--- src/rtl/bmc_decoder.sv ---
// Biphase-mark receive decoder: synchronises the CC line, times the gaps between
// transitions and turns half/full unit intervals into NRZ bit strobes.
module bmc_decoder #(
  parameter int system_khz = 200000,
  parameter int bit_khz    = 300
) (
  input  logic clock,
  input  logic nrst,
  input  logic enable,
  input  logic bmc_d,
  output logic data,
  output logic valid,
  output logic active,
  output logic err
);

  localparam int UI   = system_khz / bit_khz;
  localparam int HMIN = UI / 4;
  localparam int THR  = UI * 3 / 4;
  localparam int FMAX = UI * 5 / 4;
  localparam int TOUT = UI * 2;
  localparam int CW   = $clog2(TOUT + 1);

  localparam logic [CW-1:0] HMIN_C = CW'(HMIN);
  localparam logic [CW-1:0] THR_C  = CW'(THR);
  localparam logic [CW-1:0] FMAX_C = CW'(FMAX);
  localparam logic [CW-1:0] TOUT_C = CW'(TOUT);
  localparam logic [CW-1:0] ONE_C  = CW'(1);

  typedef enum logic {IDLE, RUN} state_t;

  state_t        state, state_nxt;
  logic [CW-1:0] cnt, cnt_nxt;
  logic          half_pend, half_nxt;
  logic          valid_nxt, err_nxt, data_nxt;
  logic          sync1, sync2, sync3, edge_q;

  // Two-flop synchroniser, then a registered transition detect.
  always_ff @(posedge clock or negedge nrst) begin
    if (!nrst) begin
      sync1  <= 1'b0;
      sync2  <= 1'b0;
      sync3  <= 1'b0;
      edge_q <= 1'b0;
    end else begin
      sync1  <= bmc_d;
      sync2  <= sync1;
      sync3  <= sync2;
      edge_q <= sync2 ^ sync3;
    end
  end

  always_ff @(posedge clock or negedge nrst) begin
    if (!nrst) begin
      state     <= IDLE;
      cnt       <= '0;
      half_pend <= 1'b0;
      valid     <= 1'b0;
      err       <= 1'b0;
      data      <= 1'b0;
    end else begin
      state     <= state_nxt;
      cnt       <= cnt_nxt;
      half_pend <= half_nxt;
      valid     <= valid_nxt;
      err       <= err_nxt;
      data      <= data_nxt;
    end
  end

  // The interval just measured is the count value before an edge reloads it.
  always_comb begin
    state_nxt = state;
    cnt_nxt   = (cnt == TOUT_C) ? cnt : cnt + ONE_C;
    half_nxt  = half_pend;
    valid_nxt = 1'b0;
    err_nxt   = 1'b0;
    data_nxt  = data;
    if (!enable) begin
      state_nxt = IDLE;
      cnt_nxt   = '0;
      half_nxt  = 1'b0;
    end else begin
      case (state)
        IDLE: begin
          half_nxt = 1'b0;
          if (edge_q) begin
            state_nxt = RUN;
            cnt_nxt   = ONE_C;
          end
        end
        RUN: begin
          if (cnt == TOUT_C) begin
            // Timeout beats a coincident edge; a dangling half bit is an error.
            state_nxt = IDLE;
            half_nxt  = 1'b0;
            err_nxt   = half_pend;
          end else if (edge_q) begin
            cnt_nxt = ONE_C;
            if (cnt < HMIN_C) begin
              err_nxt  = 1'b1;
              half_nxt = 1'b0;
            end else if (cnt < THR_C) begin
              if (half_pend) begin
                valid_nxt = 1'b1;
                data_nxt  = 1'b1;
                half_nxt  = 1'b0;
              end else begin
                half_nxt = 1'b1;
              end
            end else if (cnt <= FMAX_C) begin
              if (half_pend) begin
                err_nxt  = 1'b1;
                half_nxt = 1'b0;
              end else begin
                valid_nxt = 1'b1;
                data_nxt  = 1'b0;
              end
            end else begin
              err_nxt  = 1'b1;
              half_nxt = 1'b0;
            end
          end
        end
        default: state_nxt = IDLE;
      endcase
    end
  end

  assign active = (state == RUN);

endmodule

--- config.mk ---
export PLATFORM = ihp-sg13g2
export DESIGN_NAME = bmc_decoder
export DESIGN_NICKNAME = d
export VERILOG_FILES = /design/src/rtl/bmc_decoder.sv
export SDC_FILE = /design/constraint.sdc
export NUM_CORES = 1
export LEC_CHECK = 0
export BUFFER_PORTS_ARGS = -buffer_cell sg13g2_buf_2
export CAP_MARGIN = 40
export CORE_AREA = 20 20 83 86
export DETAILED_ROUTE_END_ITERATION = 8
export DIE_AREA = 0 0 103 106
export HOLD_SLACK_MARGIN = 0.08
export PLACE_DENSITY = 0.73
export SYNTH_ARGS = -nofsm -noshare
export SYNTH_HDL_FRONTEND = slang
export SYNTH_SLANG_ARGS = --single-unit
--- constraint.sdc ---
create_clock -name clock -period 1 [get_ports clock]
set_input_delay 0.25 -clock clock [delete_from_list [all_inputs] [get_ports clock]]
set_output_delay 0.25 -clock clock [all_outputs]
set_load 0.03 [all_outputs]
### After elaboration in Yosys (flattened, before gate mapping)

Cells that the tools add are included.

| word-level totals | value |
|---|---|
| bits in registers | 20 |
| input bits | 4 |
| output and inout bits | 4 |
| word-level logic and storage cells | 59 |

| cells by class | value |
|---|---|
| reductions and logical operators | 2 |
| bitwise operators | 4 |
| $add $sub $neg | 1 |
| multiplexer cells | 35 |
| $lt $le $gt $ge | 3 |
| eq/ne operators | 4 |

Operator list:

| operator | number |
|---|---|
| 11-bit two-way mux | 4 |
| 1-bit two-way mux | 28 |
| 11-bit one-hot mux with 2 select lines | 1 |
| 11-bit by 1-bit adder with 11-bit output, second input constant | 1 |
| 11-bit == test, second input constant | 1 |
| 11-bit by 10-bit <= comparator with 1-bit output, second input constant | 1 |
| 11-bit by 8-bit less-than comparator with 1-bit output, second input constant | 1 |
| 11-bit by 9-bit less-than comparator with 1-bit output, second input constant | 1 |
| 8-bit AND reduction | 1 |
| 4-bit by 2-bit inequality test with 1-bit output, second input constant | 1 |
| 1-bit one-hot mux with 2 select lines | 2 |
| 1-bit inverter | 3 |
| 2-bit by 1-bit inequality test with 1-bit output, second input constant | 1 |
| 2-bit inequality test, second input constant | 1 |
| 2-bit nonzero test | 1 |
| 1-bit XOR | 1 |

### Logic depth before layout (Yosys ltp)

Gate-level depths: netlist (run 1).

| depth | value |
|---|---|
| word-level depth | 8 |
| depth in mapped cells | 5 |
| depth with buffers taken out | 5 |

### Least setup slack after synthesis (run 1)

No wires, ideal clock.

| path | value |
|---|---|
| path kind | flip-flop to flip-flop |
| start | register cnt[3] |
| end | register cnt[10] |
| buffers on the path | 0 |
| data arrival time | 829 ps |
| cell stages (with the launch flop) | 6 |
| setup time | 132 ps |
| data required time | 868 ps |
| slack | 39 ps |
| period minus slack after synthesis | 961 ps |
| cells stage by stage | dfrbpq_1 -> nand4_1 -> nor3_2 -> nand2_1 -> xnor2_1 -> o21ai_1 |

| on the way | value |
|---|---|
| longest elaborated chain between the ends | 6 |
| elaborated cells between the ends (all ways) | 7 |
| those cells by class | add/sub: 1; eq/ne: 1; mux: 5 |

RTL lines:

| what | RTL line | source |
|---|---|---|
| start: declaration | 33 | `logic [CW-1:0] cnt, cnt_nxt;` |
| start signal: assignment | 63 | `cnt <= cnt_nxt;` |
| 11-bit by 1-bit adder with 11-bit output / 11-bit == test (equally long branches) | 74, 93 |  |
| 11-bit two-way mux | 74 | `cnt_nxt = (cnt == TOUT_C) ? cnt : cnt + ONE_C;` |
| 11-bit two-way mux | 87, 98 |  |
| 11-bit two-way mux | 93 | `if (cnt == TOUT_C) begin` |
| 11-bit one-hot mux with 2 select lines * | 84 | `case (state)` |
| 11-bit two-way mux * | 79 | `if (!enable) begin` |
| named net cnt_nxt[10] | 33 |  |

The timed path passes the listed nets; every way through them passes the cells marked *.
A chain may end at the register's enable or synchronous reset.

### Final worst setup path (run 1)

| path | value |
|---|---|
| start | register cnt[7] |
| end | register half_pend |

| on the way | value |
|---|---|
| longest elaborated chain between the ends | 7 |
| elaborated cells between the ends (all ways) | 10 |
| those cells by class | order compare: 2; eq/ne: 2; mux: 6 |

RTL lines:

| what | RTL line | source |
|---|---|---|
| 11-bit by 9-bit less-than comparator with 1-bit output | 103 | `end else if (cnt < THR_C) begin` |
| 1-bit two-way mux | 103 |  |
| 1-bit two-way mux | 100 | `if (cnt < HMIN_C) begin` |
| 1-bit two-way mux | 98 | `end else if (edge_q) begin` |
| 1-bit two-way mux | 93 |  |
| 1-bit one-hot mux with 2 select lines | 84 |  |
| 1-bit two-way mux | 79 |  |
| end signal: assignment | 64 | `half_pend <= half_nxt;` |
| end: declaration | 34 | `logic half_pend, half_nxt;` |

Parallel ways exist; a longest one is shown, timed or not. The select of a mux whose other input is x is not followed.

==> implementation parameters, run 1 <==
Parameter                              Value

Place
  Placer's final routability congestion estimate    0.4531
  Detailed Place HPWL    2.269 mm
  Count of input and output buffers    7

Floorplanning
  Die Span Y    106 µm
  Starting utilization of the core area    0.4885
  # rows    16
  Die Area    0.01092 mm²
  Tap Count    0
  Chip Width    103 µm
  Core area    0.003774 mm²
  Number of placed I/O pins    8

Setup path
  R2R cell count    6
  Crit path launch type    flip-flop
  Slowest Stage Delay on Critical Path    0.21 ns
  Critical Path AT    1.13 ns
  Critical-path top delay cell    sg13g2_dfrbpq_2
  Max FO, Critical Path    4
  Capture instance of the worst register-to-register path    half_pend
  Worst Setup SP    cnt[7]
  Worst reg2reg path startpoint    cnt[7]
  R2R setup slack    -0.06 ns
  Req. time, crit path    1.07 ns
  CP delay by family, top    simple AND/OR/NAND/NOR gates
  Setup Crit Path Kind    flip-flop to flip-flop
  Kind of end point of the critical path    flip-flop
  Cells along the critical path    nand2b_1 -> nor4_2 -> buf_1 -> a21oi_2 -> or4_1 -> a21oi_1
  Number of buffers and inverters on the critical path    1

Pwr
  Peak supply drop    5.757 mV
  Lkg Pwr    108.9 nW
  Sw Share    0.1586
  Share of power burned in combinational logic    0.050
  Part of the total power dissipated in sequential elements    0.762
  Power Dens Cells    647.9 mW/mm²
  Power share of the clock group    0.188
  Internal power consumption    1.221 mW
  Post-route total power    1.452 mW
  Net switching component of the power    0.2303 mW

Clock tree
  Max Buffers Root-to-Sink    2
  Clock insertion delay at the later pin of the skew report    0.20 ns
  Clock-pin slew of the registers on the worst-case setup and hold paths    0.06 ns
  CTS tree    built
  CTS buffer count    5
  Number of levels in the clock H-tree    2
  CTS Root Cell    sg13g2_buf_2
  Number of buffers inserted for hold repair after clock tree synthesis    0
  Total clock sinks    20

Global route
  Total routing usage reported by global routing    0.04393
  Initial antenna violation count    0
  Residual overflow from global routing    0
  Largest net degree at the start of global routing    9
  Vias in the first global route    843
  Global-route wire length before repair    5.083 mm

Timing
  Crit share post-route    1.065
  Final Critical Period    1.065 ns
  Setup repair after global routing missed its margin    yes
  Setup slack after layout    -0.06490 ns
  Worst hold-check slack    0.1365 ns
  Final hold viol count    0
  Relative slew slack    0.9220
  Pins over their slew limit    0
  Worst clock skew on the final layout    0.01272 ns
  Maximum clock frequency    939.1 MHz
  Worst Tran Pin Value    0.1955 ns
  Number of max-fanout violations in the final report    0
  Setup Viol. Count Final    3

Finish
  Number of fill cells    190
  Synthesis-to-finish area growth    21.55%
  Proportion of layout cells with a drive suffix above 1    0.2808
  Final core utilization    0.5938
  Number of nets in the layout    152
  Antenna cell count    0

Status
  Outcome    finished with violations
  Violated checks    setup timing

Drt
  Pre-Repair DR Iteration Count    4
  DRC marker count from the first detailed-route iteration    87
  Detail Route Antenna Nets    0
  Drc violations    0
  DR WL/cell    22.98 µm
  Total number of vias    910
  Wirelength, routed    3.355 mm
  Via count normalized by instance count    6.233

Worst hold path
  Number of cells traversed by the worst hold path    1
  Capture endpoint of the worst hold path    sync1
  Source of the worst hold timing path    bmc_d
  Path class of the lowest-slack min-delay path    input pin to flip-flop

Flow run
  Max-cap check violation count    0

Logic synthesis
  Portion of netlist area occupied by mux cells    0
  Number of distinct standard cells referenced by the synthesized netlist    26
  Fraction of the yosys area taken by sequential cells    0.5315
  Post-synthesis compound-gate area fraction    0.1072
  YS warnings    1
  Synthesized area per cell    17.39 µm²
  Area fraction in and, or, nand and nor cells after synthesis    0.2520
  Number of synthesized register bits    20
  Xor and xnor area share after synthesis    0.09449
  Synthesized cell area    0.001843 mm²
  Combinational family with the most area after synthesis    simple AND/OR/NAND/NOR gates
  Gate count after technology mapping    106
  Post-Syn Nets    110
power by group through the flow:
stage | registers [mW] | clock network [mW] | logic (mW)
4_1_cts | 1.10 | 0.274 | 0.0730
3_3_place_gp | 1.12 | 0 | 0.0704
5_1_grt | 1.11 | 0.295 | 0.0810
6_report | 1.11 | 0.273 | 0.0730
2_1_floorplan | 1.12 | 0 | 0.0312
3_5_place_dp | 1.12 | 0 | 0.0724
state kept, by name, indices dropped and copies added (netlist names):
signal and flops:
data 1, cnt 11, err 1, valid 1
edge_q 1, sync2 1, sync3 1, half_pend 1
active 1, sync1 1
Yosys cell counts, drive strengths merged:
library cell | instances | area share
inv | 5 | 0.015
nand2 | 13 | 0.053
or4 | 2 | 0.016
nor4 | 3 | 0.030
dfrbpq | 20 | 0.53
o21ai | 12 | 0.059
a22oi | 2 | 0.012
or2 | 2 | 0.0098
nor2 | 10 | 0.041
xnor2 | 6 | 0.047
xor2 | 6 | 0.047
and2 | 6 | 0.031
a21oi | 6 | 0.030
nand4 | 2 | 0.012
nand2b | 2 | 0.013
nand3 | 3 | 0.015
nor2b | 1 | 0.0049
a21o | 1 | 0.0069
or3 | 2 | 0.014
nor3 | 2 | 0.014
how the worst max path moves through the flow:
stage                     cells past startpoint  slack [ns]   endpoint
after floorplan                               5        0.04    cnt[10]
after global placement                        5      -0.006    cnt[10]
after detailed placement                      5       -0.04    cnt[10]
after CTS                                     6       0.004       data
after global routing                          6       -0.09       data
final                                         6       -0.06  half_pend
area by class of cell:
type	instances	area [µm²]	share of cell area
sequential	20	997.9	0.4453
multi-input combinational	81	865.5	0.3862
timing repair buffer	35	304.8	0.1360
clock buffer	5	45.36	0.02024
inverter	5	27.22	0.01215
metal layers:
layer / up-vias / wire (µm) / global-route usage
Metal1: 460 / - / -
Metal2: 392 / 1728 / 0.1214
Metal3: 58 / 1357 / 0.06320
Metal4: 0 / 269 / 0
Metal5: - / 0 / 0
cell families (layout without fill, tap and decap cells):
family                 count (synthesis)  after routing
AND/OR/NAND/NOR                       48             48
AO/OA/AOI/OAI                         21             21
flip-flops                            20             20
XOR/XNOR                              12             12
buffers and inverters                  5             45
per-stage QoR:
step | instances | worst slack [ns] | cell area, µm² | TNS, ns
floorplan | 106 | 0.03928 | 1843 | 0
global placement | 131 | -0.005639 | 2050 | -0.005639
detailed placement | 131 | -0.03641 | 2050 | -0.08873
CTS | 138 | 0.004086 | 2126 | 0
global route | 146 | -0.08983 | 2241 | -0.3734
finish | 146 | -0.06490 | 2241 | -0.1377
placed cells by master, fill, tap and decap left out, types with 3 or more instances in the layout:
cell type	synthesis	final
sg13g2_buf_1	0	21
sg13g2_buf_2	0	16
sg13g2_o21ai_1	12	12
sg13g2_nand2_1	12	11
sg13g2_dfrbpq_1	20	10
sg13g2_dfrbpq_2	0	10
sg13g2_nor2_1	9	8
sg13g2_xnor2_1	6	6
sg13g2_xor2_1	6	6
sg13g2_inv_1	5	5
sg13g2_and2_1	5	5
sg13g2_a21oi_1	6	4
sg13g2_nand3_1	3	3
sg13g2_nor4_2	2	3
repair_timing:
action,CTS,global route
resized for setup,4,14
setup buffers,2,8
endpoints found under the setup margin,7,9
pin swaps,2,12
(Power assumes the default switching activity.)
==> run 2: changes to the inputs <==
--- a/config.mk
+++ b/config.mk
@@ -7,11 +7,13 @@
 export LEC_CHECK = 0
 export BUFFER_PORTS_ARGS = -buffer_cell sg13g2_buf_2
 export CAP_MARGIN = 40
-export CORE_AREA = 20 20 83 86
+export CELL_PAD_IN_SITES_DETAIL_PLACEMENT = 1
+export CELL_PAD_IN_SITES_GLOBAL_PLACEMENT = 2
+export CORE_MARGIN = 20
+export CORE_UTILIZATION = 36
 export DETAILED_ROUTE_END_ITERATION = 8
-export DIE_AREA = 0 0 103 106
 export HOLD_SLACK_MARGIN = 0.08
-export PLACE_DENSITY = 0.73
+export PLACE_DENSITY = 0.79
 export SYNTH_ARGS = -nofsm -noshare
 export SYNTH_HDL_FRONTEND = slang
 export SYNTH_SLANG_ARGS = --single-unit
==> implementation parameters, run 2 (synthesized netlist as in run 1, its figures left out) <==
Parameter                              Value

Finish
  Final cell count without fillers    138 (-5.5%)
  Synthesis-to-finish area growth    19.29%
  Proportion of layout cells with a drive suffix above 1    0.2681 (-0.01271)
  Antenna cell count    0 (unchanged)
  Max reg flops    11 (unchanged)
  Leading cell types in the layout, fill and taps excluded    sg13g2_dfrbpq_1 (13), sg13g2_buf_1 (13), sg13g2_o21ai_1 (12), sg13g2_nand2_1 (11), sg13g2_buf_2 (11)
  Final core utilization    0.4550 (-0.1388)
  Number of nets in the layout    144 (-5.3%)
  Largest register by flop count    cnt

Timing
  Worst Tran Pin Value    0.1699 ns (-0.02559 ns)
  Pins over their slew limit    0 (unchanged)
  Crit share post-route    0.9898 (-0.07511)
  Setup repair after global routing missed its margin    yes
  Setup TNS    0 ns (+0.1377 ns)
  Worst clock skew on the final layout    0.005175 ns (-0.007541 ns)
  Final Critical Period    0.9898 ns (-0.07511 ns)
  Final hold viol count    0 (unchanged)
  Relative slew slack    0.9322 (+0.01020)
  Setup Viol. Count Final    0 (-3)
  Maximum clock frequency    1010 MHz (+7.6%)
  Number of max-fanout violations in the final report    0 (unchanged)

Drt
  Via count normalized by instance count    5.862 (-5.9%)
  Wirelength, routed    3.267 mm (-2.6%)
  Pre-Repair DR Iteration Count    4 (unchanged)
  Drc violations    0 (unchanged)
  Total number of vias    809 (-11%)
  DRC marker count from the first detailed-route iteration    74 (-15%)
  Detail Route Antenna Nets    0 (unchanged)
  DR WL/cell    23.67 µm (+3.0%)

Floorplanning
  Chip Width    111.6 µm (+8.3%)
  Tap Count    0 (unchanged)
  # rows    18 (+2)
  Die Span Y    111.6 µm (+5.2%)
  Core area    0.004834 mm² (+28%)
  Die Area    0.01245 mm² (+14%)
  Number of placed I/O pins    8 (unchanged)
  Starting utilization of the core area    0.3814 (-0.1071)

Pwr
  Peak supply drop    12.28 mV (+110%)
  Net switching component of the power    0.2290 mW (-0.53%)
  Power Dens Cells    699.7 mW/mm² (+8.0%)
  Internal power consumption    1.310 mW (+7.2%)
  Lkg Pwr    161.9 nW (+49%)
  Part of the total power dissipated in sequential elements    0.722 (-0.040)
  Power share of the clock group    0.231 (+0.043)
  Sw Share    0.1488 (-0.009769)
  Share of power burned in combinational logic    0.046 (-0.004)

Global route
  Global-route wire length before repair    5.342 mm (+5.1%)
  Total routing usage reported by global routing    0.04061 (-0.003313)
  Initial antenna violation count    0 (unchanged)
  Largest net degree at the start of global routing    9 (unchanged)
  Residual overflow from global routing    0 (unchanged)
  Vias in the first global route    891 (+5.7%)

Clock tree
  Number of buffers inserted for hold repair after clock tree synthesis    0 (unchanged)
  Total clock sinks    20 (unchanged)
  Number of levels in the clock H-tree    2 (unchanged)
  Max Buffers Root-to-Sink    2 (unchanged)
  Clock-pin slew of the registers on the worst-case setup and hold paths    0.04 ns (-0.02 ns)
  CTS tree    built
  CTS Root Cell    sg13g2_buf_4
  CTS buffer count    5 (unchanged)
  Clock insertion delay at the later pin of the skew report    0.19 ns (about the same)

Setup path
  Critical Path AT    1.06 ns (-0.07 ns)
  Critical Path End    half_pend
  Req. time, crit path    1.07 ns (about the same)
  Setup Crit Path Kind    flip-flop to flip-flop
  Max FO, Critical Path    5 (+1)
  Capture instance of the worst register-to-register path    half_pend
  Slowest Stage Delay on Critical Path    0.21 ns (about the same)
  Kind of end point of the critical path    flip-flop
  R2R setup slack    0.01 ns (+0.08 ns)
  Crit path launch type    flip-flop
  Critical-path top delay cell    sg13g2_dfrbpq_2
  Worst reg2reg path startpoint    cnt[0]
  Worst Setup SP    cnt[0]
  R2R cell count    5 (-1)
  Cells along the critical path    and2_1 -> or3_1 -> a21o_1 -> or4_1 -> a21oi_1

Flow run
  Max-cap check violation count    0 (unchanged)

Status
  Outcome    finished, final reports clean

Worst hold path
  Path class of the lowest-slack min-delay path    input pin to flip-flop

Place
  Count of input and output buffers    7 (unchanged)
  Placer's final routability congestion estimate    0.4751 (+4.9%)
  Detailed Place HPWL    2.474 mm (+9.0%)
  Cells after DPL    132 (+0.76%)
==> run 2: cell types whose count changed in the layout (fill, tap and decap cells not counted) <==
| cell | before | now |
|---|---|---|
| sg13g2_buf_2 | 16 | 11 |
| sg13g2_a21oi_1 | 4 | 5 |
| sg13g2_dfrbpq_1 | 10 | 13 |
| sg13g2_buf_1 | 21 | 13 |
| sg13g2_dfrbpq_2 | 10 | 7 |
| sg13g2_a21oi_2 | 2 | 1 |
| sg13g2_buf_4 | 2 | 7 |
==> run 2: timing repair <==
item                                    in CTS  in global routing
pin swaps                                    1                  1
resized for setup                            0                 14
hold endpoints to repair                     0                  0
endpoints found under the setup margin       2                 11
setup buffers                                1                  0
==> run 2: per-stage QoR <==
stage	worst slack (ns)	cell area, µm²	power, mW	hold WS (ns)
floorplan	0.03928	1843	1.154	0.1836
finish	0.01021	2199	1.539	0.1486
global route	-0.06608	2199	1.594	0.1298
CTS	0.004848	2146	1.553	0.1405
global placement	-0.01762	2059	1.190	0.1854
detailed placement	-0.03448	2059	1.192	0.1863
==> run 2: worst min-delay path by stage <==
stage           from    end  slack [ns]  cells past startpoint
2_1_floorplan  sync1  sync2        0.18                      0
3_3_place_gp   sync1  sync2        0.19                      0
3_5_place_dp   sync1  sync2        0.19                      0
4_1_cts        bmc_d  sync1        0.14                      1
5_1_grt        bmc_d  sync1        0.13                      1
6_report       bmc_d  sync1        0.15                      1
==> run 2: routing by layer <==
| metal | part of all wire | track usage | routed length (µm) |
|---|---|---|---|
| Metal4 | 0.011 | 0 | 37 |
| Metal3 | 0.43 | 0.06690 | 1411 |
| Metal2 | 0.56 | 0.09969 | 1818 |
| Metal5 | 0 | 0 | 0 |
==> run 2: power groups by stage <==
stage	Clock [mW]	Sequential, mW	Combinational (mW)
6_report	0.356	1.11	0.0714
3_3_place_gp	0	1.12	0.0702
2_1_floorplan	0	1.12	0.0312
5_1_grt	0.402	1.11	0.0799
4_1_cts	0.374	1.11	0.0719
3_5_place_dp	0	1.12	0.0714
==> run 2: critical path: cells and delay by family, from the launching register on <==
kind	cells	cell delay (ns)
simple gates	3	0.44
flops	1	0.21
compound gates	2	0.21
==> run 2: area by class of cell <==
| type | instances | area (µm²) |
|---|---|---|
| clock buffer | 5 | 72.58 |
| fill | 340 | 2635 |
| inverter | 5 | 27.22 |
| multi-input combinational | 81 | 860.0 |
| sequential | 20 | 992.5 |
| timing repair buffer | 27 | 246.8 |
==> run 3: changes to the inputs <==
--- a/config.mk
+++ b/config.mk
@@ -14,6 +14,7 @@
 export DETAILED_ROUTE_END_ITERATION = 8
 export HOLD_SLACK_MARGIN = 0.08
 export PLACE_DENSITY = 0.79
+export RECOVER_POWER = 50
 export SYNTH_ARGS = -nofsm -noshare
 export SYNTH_HDL_FRONTEND = slang
 export SYNTH_SLANG_ARGS = --single-unit
==> implementation parameters, run 3 (synthesized netlist as in run 1, its figures left out) <==
Parameter                              Value

Status
  Outcome    finished, final reports clean

Finish
  Number of fill cells    343 (+0.88%)
  FF+latch area    992.5 µm² (unchanged)
  Largest register by flop count    cnt
  Leading cell types in the layout, fill and taps excluded    sg13g2_buf_1 (16), sg13g2_dfrbpq_1 (13), sg13g2_o21ai_1 (12), sg13g2_nand2_1 (11)
  Antenna cell count    0 (unchanged)
  Area of the multi-input gates    860.0 µm² (unchanged)
  Most common cell after layout, fill and taps aside    sg13g2_buf_1
  Number of nets in the layout    144 (unchanged)
  Proportion of layout cells with a drive suffix above 1    0.2464 (-0.02174)
  Area of all placed cells without fillers    0.002194 mm² (-0.25%)
  Synthesis-to-finish area growth    19.00%
  Max reg flops    11 (unchanged)

Global route
  Residual overflow from global routing    0 (unchanged)
  Global-route wire length before repair    5.342 mm (unchanged)
  Largest net degree at the start of global routing    9 (unchanged)
  Vias in the first global route    891 (unchanged)
  Total routing usage reported by global routing    0.04061 (unchanged)
  Initial antenna violation count    0 (unchanged)

Timing
  Final hold viol count    0 (unchanged)
  Maximum clock frequency    1010 MHz (about the same)
  Relative slew slack    0.9037 (-0.02856)
  Worst clock skew on the final layout    0.005175 ns (unchanged)
  Setup TNS    0 ns (unchanged)
  Number of max-fanout violations in the final report    0 (unchanged)
  Final Critical Period    0.9898 ns (-0.0000004000 ns)
  Crit share post-route    0.9898 (about the same)
  Setup repair after global routing missed its margin    yes
  Worst Tran Pin Value    0.2415 ns (+0.07161 ns)
  Setup Viol. Count Final    0 (unchanged)
  Pins over their slew limit    0 (unchanged)

Place
  Detailed Place HPWL    2.474 mm (unchanged)
  Placer's final routability congestion estimate    0.4751 (unchanged)
  Placed inst area    0.002059 mm² (unchanged)
  Count of input and output buffers    7 (unchanged)

Worst hold path
  Number of cells traversed by the worst hold path    1 (unchanged)
  Path class of the lowest-slack min-delay path    input pin to flip-flop

Drt
  Metal2 layer wirelength in the final routing    1.812 mm (-0.33%)
  Wirelength, routed    3.259 mm (-0.24%)
  Total number of vias    810 (+0.12%)
  Drc violations    0 (unchanged)
  Metal4 routed wirelength    37 µm (unchanged)
  Pre-Repair DR Iteration Count    4 (unchanged)
  Detail Route Antenna Nets    0 (unchanged)
  Total length of routed Metal3 wires    1.409 mm (-0.14%)
  DRC marker count from the first detailed-route iteration    75 (+1.4%)
  Via count normalized by instance count    5.870 (+0.12%)
  DR WL/cell    23.62 µm (-0.24%)

Setup path
  Capture instance of the worst register-to-register path    half_pend
  Critical Path End    half_pend
  R2R cell count    5 (unchanged)
  Req. time, crit path    1.07 ns (about the same)
  Crit path launch type    flip-flop
  Critical Path AT    1.06 ns (about the same)
  Setup Crit Path Kind    flip-flop to flip-flop
  Worst reg2reg path startpoint    cnt[0]
  R2R setup slack    0.01 ns (about the same)
  Kind of end point of the critical path    flip-flop
  Worst Setup SP    cnt[0]
  Max FO, Critical Path    5 (unchanged)

Clock tree
  Clock-pin slew of the registers on the worst-case setup and hold paths    0.04 ns (about the same)
  Total clock sinks    20 (unchanged)
  Number of levels in the clock H-tree    2 (unchanged)
  CTS buffer count    5 (unchanged)
  CTS tree    built
  Clock insertion delay at the later pin of the skew report    0.19 ns (about the same)
  CTS Root Cell    sg13g2_buf_4
  Max Buffers Root-to-Sink    2 (unchanged)

Pwr
  Net switching component of the power    0.2289 mW (about the same)
  Share of power burned in combinational logic    0.045 (about the same)
  Peak supply drop    12.28 mV (about the same)
  Lkg Pwr    161.7 nW (-0.13%)
  Power Dens Cells    700.7 mW/mm² (+0.14%)
  Sw Share    0.1489 (about the same)
  Power share of the clock group    0.232 (about the same)
  Internal power consumption    1.308 mW (-0.11%)
  Part of the total power dissipated in sequential elements    0.723 (about the same)

Floorplanning
  Number of placed I/O pins    8 (unchanged)
  Tap Count    0 (unchanged)
  Die Span Y    111.6 µm (unchanged)
  # rows    18 (unchanged)
  Die Area    0.01245 mm² (unchanged)
  Starting utilization of the core area    0.3814 (unchanged)
  Chip Width    111.6 µm (unchanged)
  Core area    0.004834 mm² (unchanged)

Flow run
  Max-cap check violation count    0 (unchanged)
==> run 3: changes by cell type in the layout (fill, tap and decap cells not counted) <==
cell / before / now
sg13g2_buf_1: 13 / 16
sg13g2_buf_2: 11 / 8
==> run 3: timing repair <==
item,in CTS,in global routing
setup endpoints to repair,2,11
gates resized for setup,0,14
setup buffers,1,0
hold buffers,0,0
cloned,0,0
pin swaps,1,1
==> run 3: metrics by stage <==
| stage | power [mW] | util | std cells | worst slack, ns | hold WS (ns) |
|---|---|---|---|---|---|
| 5_1_grt | 1.593 | 0.4538 | 138 | -0.06608 | 0.1298 |
| 6_report | 1.537 | 0.4538 | 138 | 0.01021 | 0.1485 |
| 4_1_cts | 1.553 | 0.4441 | 138 | 0.004848 | 0.1405 |
| 3_3_place_gp | 1.190 | 0.4261 | 132 | -0.01762 | 0.1854 |
| 3_5_place_dp | 1.192 | 0.4261 | 132 | -0.03448 | 0.1863 |
| 2_1_floorplan | 1.154 | - | 106 | 0.03928 | 0.1836 |
==> run 3: critical path, cell delays in order, from the launching register on <==
cell and delay, ns:
sg13g2_dfrbpq_2 0.21, sg13g2_and2_1 0.10, sg13g2_or3_1 0.15, sg13g2_a21o_1 0.15
sg13g2_or4_1 0.19, sg13g2_a21oi_1 0.06
==> run 3: cell type report <==
cell class | count | area share
clock buffer | 5 | 0.03309
inverter | 5 | 0.01241
multi-input combinational | 81 | 0.3921
sequential | 20 | 0.4524
timing repair buffer | 27 | 0.1100
==> run 3: worst min path at each step <==
| stage | start | endpoint | slack [ns] |
|---|---|---|---|
| 3_3_place_gp | sync1 | sync2 | 0.19 |
| 3_5_place_dp | sync1 | sync2 | 0.19 |
| 2_1_floorplan | sync1 | sync2 | 0.18 |
| 5_1_grt | bmc_d | sync1 | 0.13 |
| 6_report | bmc_d | sync1 | 0.15 |
| 4_1_cts | bmc_d | sync1 | 0.14 |
==> run 3: power groups by stage <==
stage	logic, mW	registers, mW	clock network [mW]
after detailed placement	0.0714	1.12	0
after global placement	0.0702	1.12	0
after global routing	0.0785	1.11	0.402
after floorplan	0.0312	1.12	0
final	0.0699	1.11	0.356
after CTS	0.0719	1.11	0.374
==> run 3: routing by layer <==
layer   vias up  part of all wire  GRT usage
Metal1      443                 -          -
Metal2      354              0.56    0.09969
Metal3       13              0.43    0.06690
Metal4        0             0.011          0
Metal5        -                 0          0
